This design was run with a modified .lib file in place of the original IHP SG13G2 PDK's. Gate delays, capacitances and power were changed (see the excerpt below), so these are not the results of the original IHP SG13G2. The PDK's .lef, .gds and wire RC files are unchanged.

`src/rtl/serial_add_ctrl.sv`:
```
// Bit-serial adder controller: one full adder reused LSB-first over WIDTH cycles,
// with registered sum/cout/ovf published on the final bit.
module serial_add_ctrl #(
  parameter int WIDTH = 8
) (
  input  logic             clk,
  input  logic             rst,
  input  logic             start,
  input  logic [WIDTH-1:0] a_in,
  input  logic [WIDTH-1:0] b_in,
  input  logic             cin,
  output logic             busy,
  output logic             done,
  output logic [WIDTH-1:0] sum,
  output logic             cout,
  output logic             ovf
);
  localparam int CW = $clog2(WIDTH + 1);

  localparam logic [1:0] IDLE = 2'd0;
  localparam logic [1:0] RUN  = 2'd1;
  localparam logic [1:0] DONE = 2'd2;

  logic [1:0]       state_q, state_d;
  logic [WIDTH-1:0] a_q, a_d, b_q, b_d, sh_q, sh_d, sum_q, sum_d;
  logic             c_q, c_d, cout_q, cout_d, ovf_q, ovf_d;
  logic [CW-1:0]    cnt_q, cnt_d;
  logic             fa_s, fa_c, last;

  // The single shared full adder
  assign fa_s = a_q[0] ^ b_q[0] ^ c_q;
  assign fa_c = (a_q[0] & b_q[0]) | (c_q & (a_q[0] ^ b_q[0]));
  assign last = (cnt_q == CW'(WIDTH - 1));

  always_comb begin
    state_d = state_q;
    a_d     = a_q;
    b_d     = b_q;
    sh_d    = sh_q;
    c_d     = c_q;
    cnt_d   = cnt_q;
    sum_d   = sum_q;
    cout_d  = cout_q;
    ovf_d   = ovf_q;
    case (state_q)
      IDLE, DONE: begin
        if (start) begin
          a_d     = a_in;
          b_d     = b_in;
          c_d     = cin;
          cnt_d   = '0;
          state_d = RUN;
        end else begin
          state_d = IDLE;
        end
      end
      RUN: begin
        a_d   = {1'b0, a_q[WIDTH-1:1]};
        b_d   = {1'b0, b_q[WIDTH-1:1]};
        sh_d  = {fa_s, sh_q[WIDTH-1:1]};
        c_d   = fa_c;
        cnt_d = cnt_q + 1'b1;
        if (last) begin
          // c_q here is the carry into the MSB
          sum_d   = {fa_s, sh_q[WIDTH-1:1]};
          cout_d  = fa_c;
          ovf_d   = c_q ^ fa_c;
          state_d = DONE;
        end
      end
      default: state_d = IDLE;
    endcase
  end

  always_ff @(posedge clk or posedge rst) begin
    if (rst) begin
      state_q <= IDLE;
      a_q     <= '0;
      b_q     <= '0;
      sh_q    <= '0;
      c_q     <= 1'b0;
      cnt_q   <= '0;
      sum_q   <= '0;
      cout_q  <= 1'b0;
      ovf_q   <= 1'b0;
    end else begin
      state_q <= state_d;
      a_q     <= a_d;
      b_q     <= b_d;
      sh_q    <= sh_d;
      c_q     <= c_d;
      cnt_q   <= cnt_d;
      sum_q   <= sum_d;
      cout_q  <= cout_d;
      ovf_q   <= ovf_d;
    end
  end

  assign busy = (state_q == RUN);
  assign done = (state_q == DONE);
  assign sum  = sum_q;
  assign cout = cout_q;
  assign ovf  = ovf_q;
endmodule

```
`config.mk`:
```
export PLATFORM = ihp-sg13g2
export DESIGN_NAME = serial_add_ctrl
export DESIGN_NICKNAME = d
export VERILOG_FILES = /design/src/rtl/serial_add_ctrl.sv
export SDC_FILE = /design/constraint.sdc
export NUM_CORES = 1
export LEC_CHECK = 0
export BUFFER_PORTS_ARGS = -buffer_cell sg13g2_buf_2
export CAP_MARGIN = 10
export CORE_UTILIZATION = 42
export CTS_CLUSTER_DIAMETER = 30
export DETAILED_ROUTE_END_ITERATION = 8
export LIB_FILES = /design/modified/sg13g2_stdcell_typ_1p20V_25C.lib
export PLACE_DENSITY_LB_ADDON = 0.25
export SLEW_MARGIN = 20
export SYNTH_ARGS = -nofsm -noshare
export SYNTH_HDL_FRONTEND = slang
export SYNTH_SLANG_ARGS = --single-unit
```
`constraint.sdc`:
```
create_clock -name clk -period 1 [get_ports clk]
set_clock_uncertainty 0.1 [all_clocks]
set_input_delay 0.1 -clock clk [delete_from_list [all_inputs] [get_ports clk]]
set_output_delay 0.1 -clock clk [all_outputs]
set_load 0.005 [all_outputs]
```
`ihp-sg13g2_excerpts/config.mk`:
```
# From ihp-sg13g2/config.mk (excerpt)
# The design's config.mk overrides what is set with ?=.
export DONT_USE_CELLS += \
sg13g2_lgcp_1 \
sg13g2_sighold \
sg13g2_slgcp_1 \
sg13g2_dfrbp_2
export IO_PLACER_V ?= Metal2
export IO_PLACER_H ?= Metal3
export MIN_ROUTING_LAYER    ?= Metal2
export MAX_ROUTING_LAYER    ?= Metal5
```
`ihp-sg13g2_excerpts/tech.lef`:
```
# From ihp-sg13g2/lef/sg13g2_tech.lef (excerpt)
LAYER Metal1
  TYPE ROUTING ;
  DIRECTION HORIZONTAL ;
  PITCH 0.42 ;
  WIDTH 0.16 ;
END Metal1
LAYER Metal2
  TYPE ROUTING ;
  DIRECTION VERTICAL ;
  PITCH 0.48 ;
  WIDTH 0.20 ;
END Metal2
LAYER Metal3
  TYPE ROUTING ;
  DIRECTION HORIZONTAL ;
  PITCH 0.42 ;
  WIDTH 0.20 ;
END Metal3
LAYER Metal4
  TYPE ROUTING ;
  DIRECTION VERTICAL ;
  PITCH 0.48 ;
  WIDTH 0.20 ;
END Metal4
LAYER Metal5
  TYPE ROUTING ;
  DIRECTION HORIZONTAL ;
  PITCH 0.42 ;
  WIDTH 0.20 ;
END Metal5
# From ihp-sg13g2/lef/sg13g2_stdcell.lef (excerpt)
SITE CoreSite
  CLASS CORE ;
  SIZE 0.48 BY 3.78 ;
END CoreSite
```
`ihp-sg13g2_excerpts/setRC.tcl`:
```
# From ihp-sg13g2/setRC.tcl (excerpt)
# Resistance in kohm and capacitance in pF, per um of wire. Final timing uses extracted values instead.
set_layer_rc -layer Metal2 -resistance 2.53519E-03 -capacitance 1.69121E-04
set_layer_rc -layer Metal3 -resistance 1.54329E-03 -capacitance 1.82832E-04
set_layer_rc -layer Metal4 -resistance 6.31424E-04 -capacitance 1.66454E-04
set_layer_rc -layer Metal5 -resistance 6.84051E-04 -capacitance 8.57431E-05
set_wire_rc -signal -resistance 2.07259E-03 -capacitance 1.73072E-04
set_wire_rc -clock -resistance 2.48603E-03 -capacitance 1.44812E-04
```
`ihp-sg13g2_excerpts/modified/cells.lib`:
```
/* modified .lib (not the original values) */
/* An excerpt, not the whole library; the values are the modified ones that the flow read. It holds,
   for a selection of cell families, the type with the most instances after synthesis (run 1). Some
   cells of the worst setup path after layout (run 1) are included. Some of that path's arcs have
   their delay table, with only the index points near the path's slews and loads. Where several
   tables fit an arc's edges, the slowest sets its delay; tables that set no delay on this path are
   left out. The other tables are samples, cut to their first index points. Other cells, attributes
   and tables are omitted. */
/* /design/modified/sg13g2_stdcell_typ_1p20V_25C.lib (modified) */
library (sg13g2_stdcell_typ_1p20V_25C) {
  delay_model : table_lookup;
  capacitive_load_unit (1,pf);
  leakage_power_unit : "1pW";
  time_unit : "1ns";
  voltage_unit : "1V";
  nom_voltage : 1.2;
  power_lut_template (POWER_7x7ds1) {
    variable_1 : input_transition_time;
    variable_2 : total_output_net_capacitance;
  }
  lu_table_template (TIMING_DELAY_7x7ds1) {
    variable_1 : input_net_transition;
    variable_2 : total_output_net_capacitance;
  }
  power_lut_template (passive_POWER_7x1ds1) {
    variable_1 : input_transition_time;
  }
  cell (sg13g2_a21oi_1) {
    area : 9.072;
    cell_leakage_power : 83.5682;
    pin (Y) {
      direction : "output";
      function : "!((A1*A2)+B1)";
      max_capacitance : 0.3;
      timing () {
        related_pin : "A1";
        timing_sense : negative_unate;
        timing_type : combinational;
        cell_rise (TIMING_DELAY_7x7ds1) {
          index_1 ("0.0186, 0.0966");
          index_2 ("0.001, 0.0234, 0.039");
          values ( \
            "0.0501939, 0.191212, 0.287548", \
            "0.0777331, 0.225943, 0.322732" \
          );
        }
      }
    }
    pin (A1) {
      direction : "input";
      capacitance : 0.00358656;
    }
    pin (A2) {
      direction : "input";
      capacitance : 0.00362889;
    }
    pin (B1) {
      direction : "input";
      capacitance : 0.00342517;
    }
  }
  cell (sg13g2_and2_1) {
    area : 9.072;
    cell_leakage_power : 99.0792;
    pin (X) {
      direction : "output";
      function : "(A*B)";
      max_capacitance : 0.3;
      timing () {
        related_pin : "A";
        timing_sense : positive_unate;
        timing_type : combinational;
        cell_rise (TIMING_DELAY_7x7ds1) {
          index_1 ("0.0186, 0.0966");
          index_2 ("0.001, 0.0234, 0.039");
          values ( \
            "0.0649715, 0.13238, 0.175209", \
            "0.0965175, 0.16488, 0.207635" \
          );
        }
      }
    }
    pin (A) {
      direction : "input";
      capacitance : 0.00256799;
    }
    pin (B) {
      direction : "input";
      capacitance : 0.00256148;
    }
  }
  cell (sg13g2_buf_2) {
    area : 9.072;
    cell_leakage_power : 79.8798;
    pin (X) {
      direction : "output";
      function : "A";
      max_capacitance : 0.6;
      timing () {
        related_pin : "A";
        timing_sense : positive_unate;
        timing_type : combinational;
        cell_rise (TIMING_DELAY_7x7ds1) {
          index_1 ("0.0186, 0.0966, 0.174, 0.3294");
          index_2 ("0.001, 0.0468, 0.078, 0.1296");
          values ( \
            "0.0398085, 0.0896034, 0.120677, 0.171762", \
            "0.066391, 0.116953, 0.147992, 0.199042", \
            "0.0835904, 0.135205, 0.166291, 0.217404", \
            "0.108482, 0.163099, 0.193679, 0.244495" \
          );
        }
      }
    }
    pin (A) {
      direction : "input";
      capacitance : 0.00361458;
    }
  }
  cell (sg13g2_dfrbpq_1) {
    area : 48.9888;
    cell_leakage_power : 255.258;
    pin (Q) {
      direction : "output";
      function : "IQ";
      max_capacitance : 0.3;
      timing () {
        related_pin : "CLK";
        timing_sense : non_unate;
        timing_type : rising_edge;
        cell_rise (TIMING_DELAY_7x7ds1) {
          index_1 ("0.0186, 0.0966, 0.174");
          index_2 ("0.001, 0.0234, 0.039");
          values ( \
            "0.104729, 0.148443, 0.177464", \
            "0.129902, 0.174, 0.2031", \
            "0.1471, 0.191118, 0.22021" \
          );
        }
      }
    }
    pin (CLK) {
      direction : "input";
      capacitance : 0.00321283;
      internal_power () {
        rise_power (passive_POWER_7x1ds1) {
          index_1 ("0.0186, 0.0966");
          values ( \
            "0.00872697, 0.0084218" \
          );
        }
      }
    }
    pin (D) {
      direction : "input";
      capacitance : 0.00164676;
    }
    pin (RESET_B) {
      direction : "input";
      capacitance : 0.00590053;
    }
    ff (IQ,IQN) {
      clear : "RESET_B'";
      clocked_on : "CLK";
      next_state : "D";
    }
  }
  cell (sg13g2_dlygate4sd3_1) {
    area : 16.3296;
    pin (X) {
      direction : "output";
      function : "A";
      max_capacitance : 0.3;
      timing () {
        related_pin : "A";
        timing_sense : positive_unate;
        timing_type : combinational;
        cell_rise (TIMING_DELAY_7x7ds1) {
          index_1 ("0.0186, 0.0966, 0.174");
          index_2 ("0.001, 0.0234");
          values ( \
            "0.244986, 0.300298", \
            "0.273825, 0.329164", \
            "0.295129, 0.350408" \
          );
        }
      }
    }
    pin (A) {
      direction : "input";
      capacitance : 0.00207241;
    }
  }
  cell (sg13g2_inv_1) {
    area : 5.4432;
    cell_leakage_power : 50.4026;
    pin (Y) {
      direction : "output";
      function : "!(A)";
      max_capacitance : 0.3;
      timing () {
        related_pin : "A";
        timing_sense : negative_unate;
        timing_type : combinational;
        cell_rise (TIMING_DELAY_7x7ds1) {
          index_1 ("0.0186, 0.0966");
          index_2 ("0.001, 0.0234, 0.039");
          values ( \
            "0.0162461, 0.0670686, 0.101228", \
            "0.0314684, 0.100629, 0.13615" \
          );
        }
      }
    }
    pin (A) {
      direction : "input";
      capacitance : 0.00321154;
    }
  }
  cell (sg13g2_mux2_1) {
    area : 18.144;
    cell_leakage_power : 174.901;
    pin (X) {
      direction : "output";
      function : "(!S*A0)+(S*A1)";
      max_capacitance : 0.3;
      timing () {
        related_pin : "A1";
        timing_sense : positive_unate;
        timing_type : combinational;
        cell_fall (TIMING_DELAY_7x7ds1) {
          index_1 ("0.0186, 0.0966");
          index_2 ("0.001, 0.0234, 0.039");
          values ( \
            "0.0717752, 0.127108, 0.154871", \
            "0.0952195, 0.151283, 0.17919" \
          );
        }
      }
      timing () {
        related_pin : "S";
        timing_sense : negative_unate;
        timing_type : combinational;
        when : "(A0 * !A1)";
        cell_fall (TIMING_DELAY_7x7ds1) {
          index_1 ("0.0186, 0.0966");
          index_2 ("0.001, 0.0234");
          values ( \
            "0.102569, 0.151466", \
            "0.127274, 0.176118" \
          );
        }
      }
      internal_power () {
        related_pin : "S";
        rise_power (POWER_7x7ds1) {
          index_1 ("0.0186, 0.0966, 0.174");
          index_2 ("0.001, 0.0234, 0.039");
          values ( \
            "0.00989368, 0.0103085, 0.0103385", \
            "0.00979412, 0.0101879, 0.0102516", \
            "0.00976011, 0.0100768, 0.0101439" \
          );
        }
      }
    }
    pin (A0) {
      direction : "input";
      capacitance : 0.00319763;
    }
    pin (A1) {
      direction : "input";
      capacitance : 0.0033173;
    }
    pin (S) {
      direction : "input";
      capacitance : 0.00580786;
    }
  }
  cell (sg13g2_nand3_1) {
    area : 9.072;
    cell_leakage_power : 42.7206;
    pin (Y) {
      direction : "output";
      function : "!(A*B*C)";
      max_capacitance : 0.3;
      timing () {
        related_pin : "A";
        timing_sense : negative_unate;
        timing_type : combinational;
        cell_rise (TIMING_DELAY_7x7ds1) {
          index_1 ("0.0186, 0.0966, 0.174");
          index_2 ("0.001, 0.0234");
          values ( \
            "0.0156273, 0.0545262", \
            "0.0300695, 0.0807445", \
            "0.0372359, 0.101579" \
          );
        }
      }
    }
    pin (A) {
      direction : "input";
      capacitance : 0.00285097;
    }
    pin (B) {
      direction : "input";
      capacitance : 0.0029794;
    }
    pin (C) {
      direction : "input";
      capacitance : 0.00294938;
    }
  }
  cell (sg13g2_nor2_1) {
    area : 7.2576;
    cell_leakage_power : 44.7787;
    pin (Y) {
      direction : "output";
      function : "!(A+B)";
      max_capacitance : 0.3;
    }
    pin (A) {
      direction : "input";
      capacitance : 0.00346638;
    }
    pin (B) {
      direction : "input";
      capacitance : 0.00332773;
    }
  }
  cell (sg13g2_nor2b_2) {
    area : 12.7008;
    pin (Y) {
      direction : "output";
      function : "!(A+!B_N)";
      max_capacitance : 0.6;
      timing () {
        related_pin : "B_N";
        timing_sense : positive_unate;
        timing_type : combinational;
        cell_rise (TIMING_DELAY_7x7ds1) {
          index_1 ("0.0186, 0.0966, 0.174");
          index_2 ("0.001, 0.0468");
          values ( \
            "0.0581324, 0.158347", \
            "0.0862722, 0.186574", \
            "0.104954, 0.205843" \
          );
        }
      }
    }
    pin (A) {
      direction : "input";
      capacitance : 0.00646568;
    }
    pin (B_N) {
      direction : "input";
      capacitance : 0.00305574;
    }
  }
  cell (sg13g2_o21ai_1) {
    area : 9.072;
    cell_leakage_power : 91.1808;
    pin (Y) {
      direction : "output";
      function : "!((A1+A2)*B1)";
      max_capacitance : 0.3;
      timing () {
        related_pin : "A1";
        timing_sense : negative_unate;
        timing_type : combinational;
        cell_rise (TIMING_DELAY_7x7ds1) {
          index_1 ("0.0186, 0.0966");
          index_2 ("0.001, 0.0234, 0.039");
          values ( \
            "0.0741941, 0.248226, 0.367392", \
            "0.105837, 0.284196, 0.403676" \
          );
        }
      }
      internal_power () {
        related_pin : "B1";
        rise_power (POWER_7x7ds1) {
          index_1 ("0.0186, 0.0966, 0.174");
          index_2 ("0.001, 0.0234");
          values ( \
            "0.00124282, 0.0016197", \
            "0.00113027, 0.00144649", \
            "0.00123908, 0.00134034" \
          );
        }
      }
    }
    pin (A1) {
      direction : "input";
      capacitance : 0.00330412;
    }
    pin (A2) {
      direction : "input";
      capacitance : 0.00327379;
    }
    pin (B1) {
      direction : "input";
      capacitance : 0.00314544;
    }
  }
  cell (sg13g2_or3_1) {
    area : 12.7008;
    cell_leakage_power : 59.7423;
    pin (X) {
      direction : "output";
      function : "(A+B+C)";
      max_capacitance : 0.3;
      timing () {
        related_pin : "A";
        timing_sense : positive_unate;
        timing_type : combinational;
        cell_rise (TIMING_DELAY_7x7ds1) {
          index_1 ("0.0186, 0.0966, 0.174");
          index_2 ("0.001, 0.0234, 0.039");
          values ( \
            "0.0600375, 0.122943, 0.163594", \
            "0.0980611, 0.161334, 0.201947", \
            "0.123912, 0.1882, 0.228778" \
          );
        }
      }
    }
    pin (A) {
      direction : "input";
      capacitance : 0.00259423;
    }
    pin (B) {
      direction : "input";
      capacitance : 0.00252763;
    }
    pin (C) {
      direction : "input";
      capacitance : 0.00240308;
    }
  }
  cell (sg13g2_xnor2_1) {
    area : 14.5152;
    cell_leakage_power : 118.808;
    pin (Y) {
      direction : "output";
      function : "!(A^B)";
      max_capacitance : 0.3;
      timing () {
        related_pin : "A";
        timing_sense : non_unate;
        timing_type : combinational;
        cell_rise (TIMING_DELAY_7x7ds1) {
          index_1 ("0.0186, 0.0966");
          index_2 ("0.001, 0.0234, 0.039");
          values ( \
            "0.0522203, 0.178958, 0.265293", \
            "0.0786603, 0.20984, 0.296524" \
          );
        }
      }
    }
    pin (A) {
      direction : "input";
      capacitance : 0.00646506;
    }
    pin (B) {
      direction : "input";
      capacitance : 0.00585156;
    }
  }
}
```
The following results are with the modified .lib, not the original.
Word level (Yosys, flattened, before mapping)

Cells that the tools add are included.

Register bits after elaboration: 41
Output and inout port bits: 12
Logic and storage cells: 37
Input bits: 20

Reduce and logical (&&, ||, !) cells: 5
Muxes and demuxes: 11
Bitwise operators: 6
Add/sub/neg operators: 1
Equality and inequality tests: 5

Operators by type and width:

| cell                  | number |
|---|---|
| $pmux W8 S2           | 2 |
| $mux W8               | 2 |
| $pmux W4 S2           | 1 |
| $add A4 B1 Y4 const B | 1 |
| $eq A4 B3 Y1 const B  | 1 |
| $mux W4               | 1 |
| $pmux W2 S2           | 1 |
| $reduce_and A2 Y1     | 2 |
| $xor A1 B1 Y1         | 3 |
| $and A1 B1 Y1         | 2 |
| $eq A2 B1 Y1 const B  | 1 |
| $eq A2 B2 Y1 const B  | 1 |
| $logic_not A2 Y1      | 1 |
| $mux W1               | 2 |
| $mux W2               | 1 |
| $ne A2 B1 Y1 const B  | 1 |
| $ne A2 B2 Y1 const B  | 1 |
| $pmux W1 S2           | 1 |
| $reduce_bool A2 Y1    | 1 |
| $reduce_or A2 Y1      | 1 |
| $or A1 B1 Y1          | 1 |

Depth between registers and ports, before layout

Gate-level depths: netlist (run 1).

Depth after elaboration: 4
Gate-level depth with buffers: 5
Gate-level depth less buffers: 4

Least setup slack after synthesis (run 1)

Ideal clock, no wire load.

Kind: flip-flop to flip-flop
Start: register state_q[0]
End: register sum_q[7], in the netlist sum[7]
Data required time: 0.820 ns
Path buffers: 2
Clock period less this slack: 0.726 ns
Library setup time: 0.080 ns
Stages on the path, launching flop included: 6
Setup slack: 0.274 ns
Data arrival time: 0.546 ns
Cell sequence: dfrbpq_1 nand2b_1 buf_4 nor3_2 buf_8 mux2_1

Longest elaborated chain between the ends: 2

RTL lines:

| item                        | line | text |
|---|---|---|
| start, declared             | 24   | `logic [1:0] state_q, state_d;` |
| start signal, assigned      | 87   | `state_q <= state_d;` |
| $eq A2 B1 Y1                | 45   | `case (state_q)` |
| $reduce_and A2 Y1 (no line) | -    |  |
| end signal, assigned        | 93   | `sum_q <= sum_d;` |
| end, declared               | 25   | `logic [WIDTH-1:0] a_q, a_d, b_q, b_d, sh_q, sh_d, sum_q, sum_d;` |

No other way between the ends.
A chain may end at the register's enable or synchronous reset.

Worst setup path after layout (run 1)

Start: input start
End: register b_q[5]

Longest elaborated chain between the ends: 2

RTL lines:

| item                        | line | text |
|---|---|---|
| start, declared             | 8    | `input logic start,` |
| $ne A2 B2 Y1 (no line)      | -    |  |
| $reduce_and A2 Y1 (no line) | -    |  |
| end signal, assigned        | 79   | `b_q <= '0;` |
| end signal, assigned        | 89   | `b_q <= b_d;` |
| end, declared               | 25   |  |

No other way between the ends.

The excerpt's cells in the synthesized netlist (run 1)

Cells by type:

| cell type                     | number | area of all instances (sq um) |
|---|---|---|
| mux2_1                        | 46     | 834.6 |
| dfrbpq_1                      | 40     | 1959.6 |
| o21ai_1                       | 7      | 63.5 |
| nand3_1                       | 6      | 54.4 |
| buf_2                         | 4      | 36.3 |
| inv_1                         | 4      | 21.8 |
| xnor2_1                       | 2      | 29.0 |
| or3_1                         | 2      | 25.4 |
| a21oi_1                       | 2      | 18.1 |
| nor2_1                        | 2      | 14.5 |
| nor2b_2                       | 1      | 12.7 |
| and2_1                        | 1      | 9.1 |
| types not in the excerpt (10) | 15     | 165.1 |
| all cells                     | 132    | 3244.1 |

Cell delays on the worst setup path of the routed design (run 1)

Extracted parasitics: loads include the wires, and delays are computed at the effective capacitance, not at the whole load.

Kind: input port to flip-flop
Arrival at the input port: 0.1000 ns

Arc by arc:

| cell type     | timing arc | edges        | input wire delay (ns) | slew at the input (ns) | fanout | output load (pF) | cell delay (ns) | arrival at the output (ns) |
|---|---|---|---|---|---|---|---|---|
| dlygate4sd3_1 | A -> X     | rise -> rise | 0.0000                | 0.0000                 | 1      | 0.0060           | 0.2505          | 0.3505 |
| buf_2         | A -> X     | rise -> rise | 0.0001                | 0.0320                 | 2      | 0.0078           | 0.0518          | 0.4024 |
| nor2b_2       | B_N -> Y   | rise -> rise | 0.0001                | 0.0198                 | 7      | 0.0421           | 0.1480          | 0.5505 |
| buf_2         | A -> X     | rise -> rise | 0.0006                | 0.1395                 | 7      | 0.0516           | 0.1314          | 0.6824 |
| mux2_1        | S -> X     | rise -> fall | 0.0009                | 0.0799                 | 1      | 0.0047           | 0.1301          | 0.8134 |
| mux2_1        | A1 -> X    | fall -> fall | 0.0000                | 0.0288                 | 1      | 0.0039           | 0.0821          | 0.8956 |

Data arrival time: 0.8956 ns
Data required time: 0.9870 ns
Setup slack: 0.0914 ns

The following results are with the modified .lib, not the original.
==> results_dict.tcl, run 1 <==
set metrics [dict create \
    num_rows 22 \
    antenna_found_initial 0 \
    path_delay_family "buffers and inverters" \
    slew_headroom_pct 92.56 \
    antenna_cells 0 \
    cp.arrival_ns 0.90 \
    synth-xor-area-share_pct 0.8949 \
    finalSetupTns_ns 0 \
    cpPeakStageDelay_ns 0.25 \
    max_slew.worst_pin.slew_ns 0.1865 \
    pwr-share-comb_pct 31.0 \
    coreArea_mm2 0.007265 \
    p_sw_mw 1.272 \
    yosys-top-cells-area "dfrbpq_1, mux2_1, o21ai_1" \
    power.leakage_nw 161.0 \
    cts_buffers 9 \
    vias 1111 \
    ff2ff_setup_slack_ns 0.19 \
    crit_chain "dlygate4sd3_1 > buf_2 > nor2b_2 > buf_2 > mux2_1 > mux2_1" \
    port_buffers 31 \
    required_ns 0.99 \
    synth.area.mux_share_pct 25.73 \
    place_congestion 0.4898 \
    via_per_inst 5.973 \
    hp-class "input pin to flip-flop" \
    path_class "input pin to flip-flop" \
    vdd_ir_drop_max_mv 7.648 \
    yosys-top-cells-count "mux2_1, dfrbpq_1, o21ai_1" \
    min_from "a_in[2]" \
    fin_hold_ws_ns 0.03237 \
    io_pins 32 \
    finalCritPeriodShare_pct 90.86 \
    finalSetupViolCount 0 \
    yosys_warnings 1 \
    drt_pass1_iterations 4 \
    dieWidth_um 122.9 \
    period_minus_slack_ns 0.9086 \
    cts_setup_buffers 0 \
    yosysTopAreaCell "dfrbpq_1" \
    clock_latency_ns 0.16 \
    cts_root_buf "buf_4" \
    synth.most_common_cell "mux2_1" \
    ant_nets 0 \
    startpoint_type "input pin" \
    ctsLongestPathBuffers 2 \
    synth.distinct_cells 22 \
    wl_per_cell_um 26.65 \
    hold_viol 0 \
    worstSetupEndpointType "flip-flop" \
    p_int_mw 3.720 \
    grt_max_degree 9 \
    fp.dieH_um 122.9 \
    drive_gt1_share_pct 24.73 \
    seqPwrFrac_pct 56.4 \
    grt_usage_pct 4.856 \
    cts_sinks 40 \
    rr_startpoint "state_q[0]" \
    synth_top_area_share_pct 60.40 \
    fmax_mhz 1101 \
    nNetsFinal 208 \
    slew_viol_final 0 \
    grt_pass1_vias 1254 \
    setup.worst_path.start "start" \
    grt_first_pass_wirelength_um 8013 \
    nWellTaps 0 \
    fill_cells 389 \
    drt_iter0_markers 70 \
    areaGrowthSynthToFinish_pct 16.44 \
    maxCapViolations 0 \
    yosysSeqAreaShare_pct 60.40 \
    ys.flop_type "dfrbpq_1" \
    die-area_mm2 0.01510 \
    syn_inst 132 \
    crit_path_top_delay_cell "dlygate4sd3_1" \
    synth_comb_area_leader "multiplexers" \
    hpwl_um 3838 \
    initial_core_util_pct 44.66 \
    clockPowerShare_pct 12.7 \
    rsz0062_at_grt "false" \
    syn-cell-area_mm2 0.003244 \
    synth-seq-cells 40 \
    htreeDepth 3 \
    synth_compound_area_share_pct 2.908 \
    critPathBufInv 3 \
    syn_nets 152 \
    syn_area_per_cell_um2 24.58 \
    drc 0 \
    drv_fanout 0 \
    yosys.area_share.simple_pct 6.879 \
    worstPathMaxFanout 7 \
    cellPowerDensity_mw_per_mm2 1321 \
    drt-total-wl_um 4956 \
    outcome "finished clean" \
    path_clk_slew_ns 0.03 \
    tritoncts "done" \
    switching_share_pct 25.48 \
    grt_overflow 0 \
]
[layout make-up]
cell class | count | area, µm² | share of cell area [%]
Multi-Input combinational cell | 81 | 1187 | 31.41
Inverter | 5 | 29.03 | 0.7685
Clock buffer | 9 | 130.6 | 3.458
Sequential cell | 40 | 1960 | 51.87
Timing Repair Buffer | 51 | 471.7 | 12.49
[repair_timing]
action	4_1_cts	5_1_grt
hold endpoints to repair	4	0
hold buffers	4	0
setup endpoints to repair	0	1
gates resized for setup	0	1
[path summary, 6_finish.rpt]
kind                           to  cells past startpoint
max                        b_q[5]                      6
min                        a_q[2]                      3
max reg2reg                sum[6]                      4
min reg2reg                b_q[7]                      2
max in group asynchronous  a_q[7]                      3
min in group asynchronous  sum[7]                      2
[worst min-delay path, stage by stage]
cell,delay [ns]
buf_2,0.04
mux2_1,0.06
mux2_1,0.06
[cell usage in the layout (no fill, tap or decap)]
master	instances
nor3_2	1
a21oi_1	2
mux2_1	46
xnor2_1	2
nor2b_2	1
nand2b_1	3
nor2b_1	1
o21ai_1	7
nand2_1	3
or3_1	2
buf_2	32
nor2_1	2
inv_1	4
nand4_1	1
inv_2	1
dfrbpq_1	40
and2_1	1
dlygate4sd3_1	4
a21o_1	1
nand3b_1	1
nand3_1	6
buf_4	10
buf_1	14
nand2b_2	1
[cell families (layout without fill, tap and decap cells)]
| family | after synthesis | in the layout |
|---|---|---|
| mux | 46 | 46 |
| flops | 40 | 40 |
| simple gates | 23 | 23 |
| buf+inv | 11 | 65 |
| compound gates | 10 | 10 |
| xor+xnor | 2 | 2 |
[routing by layer]
metal / vias up / routed length, µm / share of wire (%) / global-route usage, %
Metal3: 4 / 2199 / 44 / 7.508
Metal1: 607 / - / - / -
Metal5: - / 0 / 0 / 0
Metal2: 500 / 2735 / 55 / 12.56
Metal4: 0 / 21 / 0.42 / 0
[sequential cells by signal, indices dropped and copies added, names as in the netlist]
name,flops
state_q,2
b_q,8
cnt_q,4
sh_q,7
cout,1
a_q,8
c_q,1
sum,8
ovf,1
[power groups by stage]
stage / Combinational [mW] / Clock, mW / Sequential, mW
6_report: 1.55 / 0.633 / 2.81
5_1_grt: 1.69 / 0.716 / 2.88
4_1_cts: 1.57 / 0.656 / 2.82
3_5_place_dp: 1.55 / 0 / 2.84
3_3_place_gp: 1.51 / 0 / 2.81
2_1_floorplan: 1.22 / 0 / 2.73
[per-stage QoR]
stage	utilization, %	std cells	area, µm²	worst slack (ns)	total power [mW]
floorplan	-	132	3244	0.06263	3.955
global placement	49.23	173	3576	0.1360	4.316
detailed placement	49.23	173	3576	0.1306	4.381
CTS	51.92	186	3772	0.03262	5.043
global route	52.00	186	3778	0.05593	5.293
finish	52.00	186	3778	0.09139	4.992
Note: power is estimated with default switching activity, not from simulation.
==> run 2, diff against run 1 <==
- CTS_BUF_LIST: not set -> sg13g2_buf_16
The following results are with the modified .lib, not the original.
==> results_dict.tcl, run 2 (same netlist as run 1, synthesis figures left out) <==
set metrics [dict create \
    fmax_mhz 1111 \
    place_area_mm2 0.003576 \
    startpoint_type "flip-flop" \
    grt_usage_pct 4.903 \
    hold_path_depth 3 \
    finalCritPeriodShare_pct 90.05 \
    ctsHoldBuffers 1 \
    finalSetupTns_ns 0 \
    grt_max_degree 9 \
    hold_viol 0 \
    worstPathMaxFanout 7 \
    power.leakage_nw 155.2 \
    die-area_mm2 0.01510 \
    antenna_found_initial 0 \
    cts_sinks 40 \
    seq_area_mm2 0.001960 \
    areaGrowthSynthToFinish_pct 23.32 \
    layout_commonest_cell "mux2_1" \
    place_congestion 0.4898 \
    hpwl_um 3838 \
    period_minus_slack_ns 0.9005 \
    path_class "flip-flop to output port" \
    coreArea_mm2 0.007265 \
    cts_root_buf "buf_16" \
    port_buffers 31 \
    slew_viol_final 0 \
    wl_per_cell_um 27.71 \
    drt-total-wl_um 5071 \
    cellPowerDensity_mw_per_mm2 1496 \
    vias 1134 \
    via_per_inst 6.197 \
    slew_headroom_pct 92.34 \
    dr_wl_metal4_um 40 \
    path_clk_slew_ns 0.01 \
    cts_buffers 9 \
    multi_input_area_mm2 0.001181 \
    max_slew.worst_pin.slew_ns 0.1920 \
    finalSetupViolCount 0 \
    cp.arrival_ns 0.70 \
    worstSetupEndpointType "output port" \
    dieWidth_um 122.9 \
    drive_gt1_share_pct 24.59 \
    grt_overflow 0 \
    fp.dieH_um 122.9 \
    required_ns 0.80 \
    fin_area_mm2 0.004001 \
    drt_iter0_markers 81 \
    initial_core_util_pct 44.66 \
    most-common-layout-cells "mux2_1, dfrbpq_1, buf_2, buf_1, buf_16" \
    antenna_cells 0 \
    nNetsFinal 205 \
    io_pins 32 \
    cts-resized-gates 0 \
    clock_latency_ns 0.12 \
    topRoutingLayerUsed "Metal4" \
    grt_pass1_vias 1257 \
    outcome "finished clean" \
    wl_metal2_um 2847 \
    drc 0 \
    maxCapViolations 0 \
    wl_metal3_um 2184 \
    rsz0062_at_grt "false" \
    ant_nets 0 \
    cts_setup_buffers 0 \
    htreeDepth 3 \
    ctsLongestPathBuffers 2 \
    drt_pass1_iterations 4 \
    fill_cells 373 \
    hp-class "input pin to flip-flop" \
    vdd_ir_drop_max_mv 8.285 \
    reg2reg_depth 4 \
    drv_fanout 0 \
    grt_first_pass_wirelength_um 8114 \
    nWellTaps 0 \
    num_rows 22 \
    tritoncts "done" \
]
[run 2: final timing paths]
check | from | to | slack (ns)
max | state_q[0] | busy | 0.1
min | start | state_q[0] | 0.02
max reg2reg | state_q[0] | sum[6] | 0.14
min reg2reg | b_q[7] | b_q[7] | 0.11
max in group asynchronous | rst | a_q[5] | 0.44
min in group asynchronous | rst | sum[7] | 0.13
[run 2: power breakdown]
part | internal (mW) | switching, mW | total, mW
clock network | 1.03 | 0.591 | 1.63
registers | 2.51 | 0.314 | 2.82
logic | 0.952 | 0.589 | 1.54
[run 2: metrics by stage]
stage / total power, mW / instances / util (%) / setup WS [ns] / hold slack, ns
floorplan: 3.955 / 132 / - / 0.06263 / 0.07415
global placement: 4.316 / 173 / 49.23 / 0.1360 / 0.09695
detailed placement: 4.381 / 173 / 49.23 / 0.1306 / 0.1073
CTS: 6.048 / 183 / 55.07 / 0.08060 / 0.01299
global route: 6.288 / 183 / 55.07 / 0.03840 / 0.01915
finish: 5.985 / 183 / 55.07 / 0.09954 / 0.01586
[run 2: routing by layer]
layer | GRT usage, % | up-vias
Metal1 | - | 601
Metal2 | 12.84 | 521
Metal5 | 0 | -
Metal3 | 7.462 | 12
Metal4 | 0 | 0
[run 2: area by class of cell]
| cell class | instances | area share, % |
|---|---|---|
| clock buffer | 9 | 10.20 |
| inverter | 5 | 0.7256 |
| sequential | 40 | 48.98 |
| multi-input combinational | 81 | 29.52 |
| timing repair buffer | 48 | 10.57 |
[run 2: worst max-delay path, stage by stage, from the launching register on]
cell,delay (ns)
dfrbpq_1,0.14
nand2b_1,0.15
inv_2,0.06
buf_1,0.14
buf_2,0.09
